`src/rtl/fsb_term_ctl.sv`:
```
// MC68HC000 bus-cycle termination controller: picks a source at cycle start, waits out its
// minimum wait states, then ends the cycle with nDTACK, nVPA or nBERR (timeout).
module fsb_term_ctl #(
   parameter int unsigned           NSRC    = 4,
   parameter int unsigned           WAITW   = 4,
   parameter logic [NSRC*WAITW-1:0] WS      = '0,
   parameter int unsigned           TOW     = 8,
   parameter int unsigned           TIMEOUT = 255
) (
   input  logic            FCLK,
   input  logic            nRESET,
   input  logic            nAS,
   input  logic [NSRC-1:0] CS,
   input  logic [NSRC-1:0] RDY,
   input  logic            IACS,
   output logic            BACT,
   output logic            nDTACK,
   output logic            nVPA,
   output logic            nBERR,
   output logic [NSRC-1:0] TERM
);

   localparam int unsigned    TO_M1   = (TIMEOUT == 0) ? 0 : TIMEOUT - 1;
   localparam logic [TOW-1:0] TO_LAST = TOW'(TO_M1);

   typedef enum logic [1:0] {
      StIdle,
      StWait,
      StHold
   } state_e;

   state_e             state_q, state_d;
   logic [NSRC-1:0]    sel_q, sel_d;
   logic               iack_q, iack_d;
   logic [WAITW-1:0]   wcnt_q, wcnt_d;
   logic [TOW-1:0]     tcnt_q, tcnt_d;
   logic               dtack_q, dtack_d;
   logic               vpa_q, vpa_d;
   logic               berr_q, berr_d;
   logic [NSRC-1:0]    term_q, term_d;
   logic               asrf_q;

   logic [NSRC-1:0]    cs_oh;
   logic [WAITW-1:0]   cs_ws;
   logic               rdy_hit;

   // Lowest-index chip select wins; the source is kept one-hot so TERM is a straight copy.
   always_comb begin
      cs_oh = '0;
      cs_ws = '0;
      for (int i = NSRC - 1; i >= 0; i--) begin
         if (CS[i]) begin
            cs_oh    = '0;
            cs_oh[i] = 1'b1;
            cs_ws    = WS[i*WAITW +: WAITW];
         end
      end
   end

   assign rdy_hit = |(RDY & sel_q);

   always_ff @(negedge FCLK or negedge nRESET) begin
      if (!nRESET) begin
         asrf_q <= 1'b0;
      end else begin
         asrf_q <= !nAS;
      end
   end

   always_ff @(posedge FCLK or negedge nRESET) begin
      if (!nRESET) begin
         state_q <= StIdle;
         sel_q   <= '0;
         iack_q  <= 1'b0;
         wcnt_q  <= '0;
         tcnt_q  <= '0;
         dtack_q <= 1'b0;
         vpa_q   <= 1'b0;
         berr_q  <= 1'b0;
         term_q  <= '0;
      end else begin
         state_q <= state_d;
         sel_q   <= sel_d;
         iack_q  <= iack_d;
         wcnt_q  <= wcnt_d;
         tcnt_q  <= tcnt_d;
         dtack_q <= dtack_d;
         vpa_q   <= vpa_d;
         berr_q  <= berr_d;
         term_q  <= term_d;
      end
   end

   always_comb begin
      state_d = state_q;
      sel_d   = sel_q;
      iack_d  = iack_q;
      wcnt_d  = wcnt_q;
      tcnt_d  = tcnt_q;
      dtack_d = dtack_q;
      vpa_d   = vpa_q;
      berr_d  = berr_q;
      term_d  = term_q;

      unique case (state_q)
         StIdle: begin
            dtack_d = 1'b0;
            vpa_d   = 1'b0;
            berr_d  = 1'b0;
            term_d  = '0;
            if (!nAS) begin
               state_d = StWait;
               sel_d   = cs_oh;
               iack_d  = IACS;
               wcnt_d  = cs_ws;
               tcnt_d  = '0;
            end
         end

         StWait: begin
            if (nAS) begin
               // Aborted cycle: drop back without asserting anything.
               state_d = StIdle;
            end else begin
               if (wcnt_q != '0) begin
                  wcnt_d = wcnt_q - 1'b1;
               end else if (rdy_hit) begin
                  state_d = StHold;
                  dtack_d = !iack_q;
                  vpa_d   = iack_q;
                  term_d  = sel_q;
               end else if ((TIMEOUT != 0) && (tcnt_q == TO_LAST)) begin
                  state_d = StHold;
                  berr_d  = 1'b1;
                  term_d  = '0;
               end
               if (tcnt_q != '1) begin
                  tcnt_d = tcnt_q + 1'b1;
               end
            end
         end

         StHold: begin
            if (nAS) begin
               state_d = StIdle;
               dtack_d = 1'b0;
               vpa_d   = 1'b0;
               berr_d  = 1'b0;
               term_d  = '0;
            end
         end

         default: begin
            state_d = StIdle;
         end
      endcase
   end

   // Strobes are gated by nAS so they release the moment the CPU ends the cycle.
   assign BACT   = !nAS || asrf_q;
   assign nDTACK = !(dtack_q && !nAS);
   assign nVPA   = !(vpa_q && !nAS);
   assign nBERR  = !(berr_q && !nAS);
   assign TERM   = nAS ? '0 : term_q;

   strobe_exclusive_a : assert property (@(posedge FCLK) disable iff (!nRESET)
      $onehot0({dtack_q, vpa_q, berr_q}));

endmodule
```
`config.mk`:
```
export PLATFORM = ihp-sg13g2
export DESIGN_NAME = fsb_term_ctl
export DESIGN_NICKNAME = d
export VERILOG_FILES = /design/src/rtl/fsb_term_ctl.sv
export SDC_FILE = /design/constraint.sdc
export NUM_CORES = 1
export LEC_CHECK = 0
export ABC_AREA = 1
export BUFFER_PORTS_ARGS = -buffer_cell sg13g2_buf_1
export CAP_MARGIN = 20
export CORE_MARGIN = 20
export CORE_UTILIZATION = 30
export DETAILED_ROUTE_END_ITERATION = 8
export SLEW_MARGIN = 20
export SYNTH_ARGS = -nofsm -noshare
export SYNTH_HDL_FRONTEND = slang
export SYNTH_SLANG_ARGS = --single-unit
```
`constraint.sdc`:
```
create_clock -name FCLK -period 1.1 [get_ports FCLK]
set_clock_uncertainty 0.2 [all_clocks]
set_input_delay 0.22 -clock FCLK [delete_from_list [all_inputs] [get_ports FCLK]]
set_output_delay 0.22 -clock FCLK [all_outputs]
set_load 0.01 [all_outputs]
```
==> results.md, run 1 <==
* Number of remaining DRC errors at 0
* Syn nets at 207
* CTS Sinks at 27
* Final wirelength at 5.15 mm
* Max_cap viols at 0
* Yosys reg bits at 27
* Post-DP HPWL at 4.22 mm
* Worst hold path cell count at 3
* Area Overhead vs Synth at 28.6%
* Sequential share of the synthesized area at 48.4%
* Top cell type by total area after synthesis: dfrbpq_1
* WHS Endpoint: sel_q[1]
* Violated checks: negative setup slack
* Die Y at 135 um
* Setup slack after layout at -388 ps
* Metal4 Resource Use GR at 0%
* Final Slew Violations at 0
* Skew-Pair Late Insertion Delay at 190 ps
* CTS tree: done
* CP startpoint: asrf_q
* Ys flop type: dfrbpq_1
* Hold path start: CS[1]
* Metal2 Use GR at 10.4%
* Vias/cell at 5.06
* Total Nets Final at 289
* Tap cells at 0
* # diodes at 0
* Hold WC Path Type: primary input to flop
* Routed WL per cell at 18.5 um
* WHS at 12.8 ps
* Placer congestion estimate at 0.462
* CTS buffer count at 5
* Yosys warnings at 1
* Power Density at 944 nW/um^2
* WS Path Type: flop to primary output
* Syn Inst Count at 195
* Max Buffers Root-to-Sink at 2
* Antenna violations before repair at 0
* Count leader, synth: nand2_1
* Fin. Hold Viols at 0
* Slew headroom at 89.9%
* First-pass GRT wire length at 8.31 mm
* CP startpoint kind: flop
* Static leakage at 0.329 uW
* Worst R2R Start: tcnt_q[1]
* Worst-path fanout max at 1
* Synth Area per Inst at 14.0 sq um
* Fraction of layout instances using a drive strength above 1 at 21.2%
* GR Overflow Total at 0
* Total Routing Usage GR at 4.03%
* Worst r2r dst: term_q[1]
* Pre-CTS setup slack at -184 ps
* Wire length on Metal4 at 82 um
* Root buffer cell: buf_4
* Worst slew pin tran at 253 ps
* Simple-Gate Fraction of Synth Area at 33.5%
* Outcome: finished with violations
* Vias in the first global route at 1427
* Yosys top cell area share at 48.4%
* CP required at 680 ps
* CP endpoint kind: primary output
* Synth top cells by count: 63 x nand2_1, 27 x dfrbpq_1, 22 x inv_1
* Post-Syn Area at 2730 sq um
* Die Wd at 135 um
* Wire length on Metal3 at 2.15 mm
* Gr busiest metal: Metal2
* Via count at 1408
* PortBufs at 19
* # setup viols final at 16
* Core area at 8620 sq um
* VDD IR-drop max at 6130 uV
* R2R cell count at 9
* Starting Density at 31.7%
* Top Ports at 20
* Mux share of post-synthesis cell area at 0.664%
* Placement Rows at 24
* Largest family of logic cells by synthesized area: simple AND/OR/NAND/NOR gates
* Arrival @ worst endpoint at 1070 ps
* Distinct cell type count after synthesis at 23
* Xor-xnor portion of the synthesized cell area at 0.531%
* DRT iter0 DRCs at 40
* H-tree depth at 2
* RSZ-0062 raised after global routing: yes
* Max-fanout violation count at 0
* Drt pass-1 iters at 4
* Pin count of the biggest net entering global routing at 9
* Post-synthesis compound-gate area fraction at 8.96%
* Clock Pin Slew Worst Setup and Hold Paths at 50 ps
* Metal3 GRT Util at 6.25%
* Synth area leaders: dfrbpq_1 48%, nand2_1 17%, o21ai_1 5.0%, inv_1 4.4%, nand3_1 4.3%
* Die Area at 18300 sq um
* Detail Route Antenna Nets at 0
* WL Metal2 at 2.92 mm
* Reg2reg setup slack at -40 ps
[layout by cell type (no fill, tap or decap)]
cell type / instances
buf_4: 9
inv_16: 1
nand4_1: 1
dfrbpq_1: 23
inv_8: 1
nand3_1: 13
dfrbpq_2: 4
a21oi_2: 2
xnor2_1: 1
nor3_2: 1
dlygate4sd3_1: 2
nand2_2: 12
mux2_1: 1
inv_1: 21
buf_1: 59
nor4_1: 1
buf_8: 1
buf_2: 12
nor2_1: 9
inv_2: 1
a21o_1: 1
a21oi_1: 8
nor2b_2: 3
nand2b_1: 4
nor2_2: 9
o21ai_1: 15
nor3_1: 2
inv_4: 3
nor2b_1: 4
nand2_1: 54
[flip-flops by register name, indices dropped and copies added (netlist names)]
name / flops
asrf_q: 1
tcnt_q: 8
sel_q: 4
berr_q: 1
iack_q: 1
state_q: 2
dtack_q: 1
term_q: 4
wcnt_q: 4
vpa_q: 1
[routing by layer]
metal	up-vias	share of wire (%)
Metal2	583	57
Metal3	18	42
Metal5	-	0
Metal4	0	1.6
Metal1	807	-
[metrics by stage]
stage / util (%) / cells / area (sq um) / setup TNS [ps] / power (uW)
2_1_floorplan: - / 195 / 2780 / -917 / 2510
3_3_place_gp: 37.9 / 261 / 3260 / -4540 / 2820
3_5_place_dp: 37.9 / 261 / 3260 / -4860 / 2850
4_1_cts: 40.3 / 276 / 3480 / -650 / 3300
5_1_grt: 40.8 / 278 / 3510 / -2140 / 3500
6_report: 40.8 / 278 / 3510 / -756 / 3320
[layout make-up]
cell class / count / area [sq um]
fillers: 568 / 5110
flip-flops and latches: 27 / 1330
multi-input cells: 141 / 1250
repair buffers: 76 / 637
inverters: 25 / 196
clock buffers: 7 / 87.1
clock inverters: 2 / 10.9
[worst max-delay path: stages (launching register included)]
cell and delay (ps):
dfrbpq_1 160, nand2b_1 70, buf_2 90
[cells by family (layout without fill, tap and decap cells)]
logic type,Yosys count,after routing
buf+inv,27,110
xor+xnor,1,1
flops,27,27
mux,1,1
simple gates,113,113
compound gates,26,26
[power by group]
part	switching [uW]	total (uW)	internal, uW
logic	631	1100	470
registers	109	1810	1700
clock network	212	406	194
total	952	3320	2360
[what timing repair did]
item | in CTS | in global routing
cloned | 0 | 0
gates resized for setup | 17 | 9
endpoints found under the hold margin | 2 | 0
pin swaps | 4 | 2
setup endpoints to repair | 24 | 31
setup buffers | 5 | 3
hold buffers | 2 | 0
[worst max-delay path by stage]
stage,slack (ps),to,cells past startpoint
after floorplan,-120,BACT,1
after global placement,-190,BACT,2
after detailed placement,-180,BACT,2
after CTS,-400,BACT,2
after global routing,-420,BACT,2
final,-390,BACT,2
Power figures use the tool's default switching activity.
==> run 2, diff against run 1 <==
==> constraint.sdc (replaced) <==
create_clock -name FCLK -period 1.4 [get_ports FCLK]
set_clock_uncertainty 0.2 [all_clocks]
set_input_delay 0.28 -clock FCLK [delete_from_list [all_inputs] [get_ports FCLK]]
set_output_delay 0.28 -clock FCLK [all_outputs]
set_load 0.01 [all_outputs]
==> run 2 against run 1 <==
The run still ends with negative setup slack unresolved. Critical path depth stayed put. Combinational power decreased by 39%. Register-to-register slack improved by 180 ps. Via count fell by 9.7%. Critical endpoint unchanged. Non-clock buffer count shrank 41. Sequential share of layout area is 5.6 points higher. Largest cell class unchanged. Sequential power fell by 22%. Sequential cell count did not move.
==> results.md, run 2 (synthesis results as in run 1) <==
* Outcome: finished with violations
* Violated checks: negative setup slack
* Overall Power at 2390 uW (-28%)
* R2R cell count at 7 (-2)
* Max_cap viols at 0 (unchanged)
* Vias/cell at 5.41 (+6.8%)
* Area Overhead vs Synth at 11.5%
* Worst R2R Start: tcnt_q[0]
* Drt pass-1 iters at 4 (unchanged)
* Final Util at 35.3% (-5.4 points)
* Slowest stage cell, crit path: dfrbpq_1
* First-pass GRT wire length at 7.14 mm (-14%)
* Crit-path cells: nand2b_1 > buf_2
* DRT iter0 DRCs at 42 (+5.0%)
* H-tree depth at 2 (unchanged)
* Static leakage at 0.352 uW (+6.8%)
* Arrival @ worst endpoint at 1210 ps (+140 ps)
* Worst Path Buf+Inv at 1 (unchanged)
* Routed WL per cell at 19.0 um (+2.7%)
* Final Slew Violations at 0 (unchanged)
* PortBufs at 19 (unchanged)
* Tap cells at 0 (unchanged)
* Top Ports at 20 (unchanged)
* CP startpoint kind: flop
* Skew-Pair Late Insertion Delay at 190 ps (about the same)
* Fraction of layout instances using a drive strength above 1 at 10.2% (-11 points)
* Max-fanout violation count at 0 (unchanged)
* Hold WC Path Type: primary input to flop
* # diodes at 0 (unchanged)
* Number of setup buffers added after CTS at 0 (-5)
* Worst r2r dst: tcnt_q[3]
* Root buffer cell: buf_4
* Detail Route Antenna Nets at 0 (unchanged)
* VDD IR-drop max at 6430 uV (+4.8%)
* Most frequent cells in the layout: 63 x nand2_1, 31 x buf_1, 27 x dfrbpq_1
* Reg2reg setup slack at 140 ps (+180 ps)
* Via count at 1271 (-9.7%)
* CTS Sinks at 27 (unchanged)
* Placement Rows at 24 (unchanged)
* Max Buffers Root-to-Sink at 2 (unchanged)
* Die Wd at 135 um (unchanged)
* CP required at 920 ps (+240 ps)
* CP endpoint kind: primary output
* Vias in the first global route at 1296 (-9.2%)
* Power Density at 784 nW/um^2 (-17%)
* Clock Pin Slew Worst Setup and Hold Paths at 50 ps (about the same)
* Placer congestion estimate at 0.463 (+0.22%)
* CP top delay family: flip-flops
* Hold path start: IACS
* Pin count of the biggest net entering global routing at 9 (unchanged)
* Slew headroom at 90.7% (+0.74 points)
* Total Routing Usage GR at 3.52% (-0.52 points)
* Die Y at 135 um (unchanged)
* Setup slack after layout at -290 ps (+98.4 ps)
* Starting Density at 31.7% (unchanged)
* Placed Area at 2970 sq um (-9.1%)
* Post-DP HPWL at 3.67 mm (-13%)
* Die Area at 18300 sq um (unchanged)
* Worst slew pin tran at 234 ps (-18.4 ps)
* GR Overflow Total at 0 (unchanged)
* Total Nets Final at 248 (-14%)
* Final instance area at 3050 sq um (-13%)
* # setup viols final at 1 (-15)
* Worst hold path cell count at 3 (unchanged)
* WHS Endpoint: iack_q
* Largest register by flop count: tcnt_q
* Fin. Hold Viols at 0 (unchanged)
* CTS buffer count at 5 (unchanged)
* Antenna violations before repair at 0 (unchanged)
* Final wirelength at 4.47 mm (-13%)
* Max reg flops at 8 (unchanged)
* Commonest non-fill, non-tap cell in the layout: nand2_1
* WS Path Type: flop to primary output
* Core area at 8620 sq um (unchanged)
* Number of remaining DRC errors at 0 (unchanged)
* Worst-path fanout max at 1 (unchanged)
* CTS tree: done
* Setup TNS at -290 ps (+466 ps)
* Slowest stage delay, CP at 160 ps (about the same)
* RSZ-0062 raised after global routing: yes
==> run 2: changes by cell type in the layout (fill, tap and decap cells not counted), moves of 4 or more <==
cell | before | now
buf_2 | 12 | 2
buf_1 | 59 | 31
dfrbpq_1 | 23 | 27
nor2_2 | 9 | 5
nand2_1 | 54 | 63
dfrbpq_2 | 4 | 0
nand2_2 | 12 | 3
nor2_1 | 9 | 13
==> run 2: worst max-delay path by stage <==
| stage | slack [ps] | cells past startpoint | start | end |
|---|---|---|---|---|
| 2_1_floorplan | -30 | 1 | asrf_q | BACT |
| 3_3_place_gp | -100 | 2 | asrf_q | BACT |
| 3_5_place_dp | -90 | 2 | asrf_q | BACT |
| 4_1_cts | -300 | 2 | asrf_q | BACT |
| 5_1_grt | -320 | 2 | asrf_q | BACT |
| 6_report | -290 | 2 | asrf_q | BACT |
==> run 2: stage by stage <==
stage	instances	setup WS [ps]	hold slack, ps
6_report	235	-290	52.3
3_3_place_gp	229	-100	70.3
2_1_floorplan	195	-29.3	57.6
4_1_cts	235	-304	46.9
3_5_place_dp	229	-94.1	80.1
5_1_grt	235	-324	50.3
==> run 2: repair_timing <==
item / in CTS / in global routing
endpoints found under the hold margin: 0 / 0
hold buffers: 0 / 0
gates resized for setup: 1 / 0
setup endpoints to repair: 1 / 1
==> run 2: per-layer routing <==
metal	GRT usage, %	wire length (um)
Metal2	8.66	2420
Metal3	5.75	2020
Metal4	0	31
Metal5	0	0
==> run 2: final cells by class <==
type                            count  area (sq um)
Fill cell                         595          5580
Clock inverter                      2          10.9
Clock buffer                        5          72.6
Sequential cell                    27          1320
Multi-Input combinational cell    141          1190
Inverter                           25           165
Timing Repair Buffer               35           281
==> run 2: power breakdown <==
part	switching [uW]	internal [uW]	total [uW]
registers	88.9	1330	1420
logic	415	259	674
clock network	160	137	297
==> run 2: worst min-delay path: stages <==
cell,delay (ps)
buf_1,50
nand2_1,40
o21ai_1,40
==> run 3, diff against run 2 <==
--- a/config.mk
+++ b/config.mk
@@ -6,12 +6,12 @@
 export NUM_CORES = 1
 export LEC_CHECK = 0
 export ABC_AREA = 1
-export BUFFER_PORTS_ARGS = -buffer_cell sg13g2_buf_1
+export BUFFER_PORTS_ARGS = -buffer_cell sg13g2_buf_2
 export CAP_MARGIN = 20
 export CORE_MARGIN = 20
 export CORE_UTILIZATION = 30
 export DETAILED_ROUTE_END_ITERATION = 8
-export SLEW_MARGIN = 20
 export SYNTH_ARGS = -nofsm -noshare
 export SYNTH_HDL_FRONTEND = slang
 export SYNTH_SLANG_ARGS = --single-unit
+export TNS_END_PERCENT = 20
==> run 3 against run 2 <==
The flow still finishes with violations (negative setup slack). Cell count grew 0.43%. Register-to-register slack lost 30 ps. Non-clock buffer count grew 1. Critical path depth is the same. Wire length grew 1.5%. Largest cell class unchanged. Largest power group unchanged.
==> results.md, run 3 (synthesis results as in run 1) <==
* Outcome: finished with violations
* Violated checks: negative setup slack
* RSZ-0062 raised after global routing: yes
* Power Density at 779 nW/um^2 (-0.66%)
* Vias/cell at 5.40 (-0.11%)
* Static leakage at 0.354 uW (+0.80%)
* Vias in the first global route at 1280 (-1.2%)
* Slowest stage cell, crit path: dfrbpq_1
* Hold WC Path Type: primary input to flop
* Routed WL per cell at 19.2 um (+1.1%)
* Combinational group share of total power at 28.0% (-0.2 points)
* GR Overflow Total at 0 (unchanged)
* WL Metal2 at 2.43 mm (+0.37%)
* Wire length on Metal3 at 2.05 mm (+1.6%)
* Die Y at 135 um (unchanged)
* Placement Rows at 24 (unchanged)
* Filler cell count at 585 (-1.7%)
* Max reg flops at 8 (unchanged)
* Sequential share of power at 59.3% (about the same)
* Int Power at 1720 uW (about the same)
* Largest register by flop count: tcnt_q
* Final Slew Violations at 0 (unchanged)
* Core area at 8620 sq um (unchanged)
* CP startpoint kind: flop
* Total Routing Usage GR at 3.63% (+0.11 points)
* Max-fanout violation count at 0 (unchanged)
* Pin count of the biggest net entering global routing at 9 (unchanged)
* Fraction of layout instances using a drive strength above 1 at 18.2% (+8.0 points)
* Drt pass-1 iters at 4 (unchanged)
* Fin. Hold Viols at 0 (unchanged)
* CTS buffer count at 5 (unchanged)
* WS Path Type: flop to primary output
* Root buffer cell: buf_4
* Max Buffers Root-to-Sink at 2 (unchanged)
* Via count at 1275 (+0.31%)
* Net Sw Frac at 27.8% (+0.028 points)
* Slowest stage delay, CP at 160 ps (about the same)
* Detail Route Antenna Nets at 0 (unchanged)
* CP endpoint kind: primary output
* CTS Sinks at 27 (unchanged)
* Slew headroom at 90.5% (-0.16 points)
* CP required at 920 ps (about the same)
* Commonest non-fill, non-tap cell in the layout: nand2_1
* Tap cells at 0 (unchanged)
* Number of remaining DRC errors at 0 (unchanged)
* Worst-path fanout max at 1 (unchanged)
* Post-CTS Resized at 0 (-1)
* Psw at 665 uW (+0.15%)
* Overall Power at 2390 uW (about the same)
* Most frequent cells in the layout: 63 x nand2_1, 27 x dfrbpq_1, 23 x inv_1, 23 x buf_2, 15 x o21ai_1
* Total Nets Final at 249 (+0.40%)
* First-pass GRT wire length at 7.15 mm (+0.20%)
* Arrival @ worst endpoint at 1220 ps (about the same)
* Final instance area at 3070 sq um (+0.71%)
* Setup TNS at -302 ps (-12.0 ps)
* Die Area at 18300 sq um (unchanged)
* DRT iter0 DRCs at 74 (+76%)
* Worst slew pin tran at 238 ps (+4.10 ps)
* Crit-path cells: nand2b_1 > buf_2
* # setup viols final at 1 (unchanged)
* Final wirelength at 4.54 mm (+1.5%)
* Area Overhead vs Synth at 12.3%
* CTS tree: done
* Number of setup buffers added after CTS at 0 (unchanged)
* PortBufs at 19 (unchanged)
* Max_cap viols at 0 (unchanged)
* Wire length on Metal4 at 57 um (+84%)
* Placed Area at 2990 sq um (+0.80%)
* Placer congestion estimate at 0.461 (-0.30%)
* Skew-Pair Late Insertion Delay at 200 ps (about the same)
* VDD IR-drop max at 7270 uV (+13%)
* Setup slack after layout at -302 ps (-12.0 ps)
* Die Wd at 135 um (unchanged)
* Pre-CTS setup slack at -91.7 ps (+2.38 ps)
* # diodes at 0 (unchanged)
* Starting Density at 31.7% (unchanged)
* Clock Power Share at 12.8% (+0.4 points)
* Top Ports at 20 (unchanged)
* Antenna violations before repair at 0 (unchanged)
* Post-DP HPWL at 3.58 mm (-2.5%)
* H-tree depth at 2 (unchanged)
* Clock Pin Slew Worst Setup and Hold Paths at 50 ps (about the same)
## run 3: changes by cell type in the layout (fill, tap and decap cells not counted)
cell | previous run | this run
buf_1 | 31 | 13
buf_2 | 2 | 23
buf_4 | 6 | 5
buf_8 | 1 | 0
## run 3: power groups by stage
stage	Sequential (uW)	Clock (uW)	Combinational, uW
after floorplan	1410	5.33	536
after detailed placement	1430	5.33	674
after global placement	1430	5.33	667
after CTS	1420	317	677
after global routing	1430	342	757
final	1420	305	668
## run 3: per-layer routing
| metal | GRT usage (%) | part of all wire, % | vias up |
|---|---|---|---|
| Metal1 | - | - | 717 |
| Metal2 | 8.84 | 53 | 546 |
| Metal3 | 6.01 | 45 | 12 |
| Metal4 | 0 | 1.3 | 0 |
| Metal5 | 0 | 0 | - |
## run 3: cell type report
class | instances | area, sq um | share of cell area, %
clock buffers | 5 | 72.6 | 2.37
clock inverters | 2 | 10.9 | 0.355
inverters | 25 | 165 | 5.38
multi-input cells | 141 | 1190 | 38.9
flip-flops and latches | 27 | 1320 | 43.1
repair buffers | 36 | 303 | 9.88
## run 3: final timing paths
path | from | to | slack (ps) | depth (start not counted)
max | asrf_q | BACT | -300 | 2
min | IACS | iack_q | 40 | 3
max reg2reg | tcnt_q[2] | tcnt_q[2] | 110 | 7
min reg2reg | iack_q | dtack_q | 80 | 1
max in group asynchronous | nRESET | asrf_q | 220 | 1
min in group asynchronous | nRESET | sel_q[0] | 200 | 2
## run 3: stage by stage
stage	util (%)	std cells	hold slack, ps
after floorplan	-	195	57.6
after global placement	34.7	230	61.2
after detailed placement	34.7	230	67.4
after CTS	35.6	236	33.1
after global routing	35.6	236	35.7
final	35.6	236	41.5
## run 3: worst max-delay path: cells and delay by family, from the launching register on
family / cells / cell delay, ps
AND/OR/NAND/NOR: 1 / 70
buffers and inverters: 1 / 90
flip-flops: 1 / 160
## run 3: what timing repair did
item / CTS / global route
setup endpoints to repair: 1 / 1
hold buffers: 0 / 0
endpoints found under the hold margin: 0 / 0
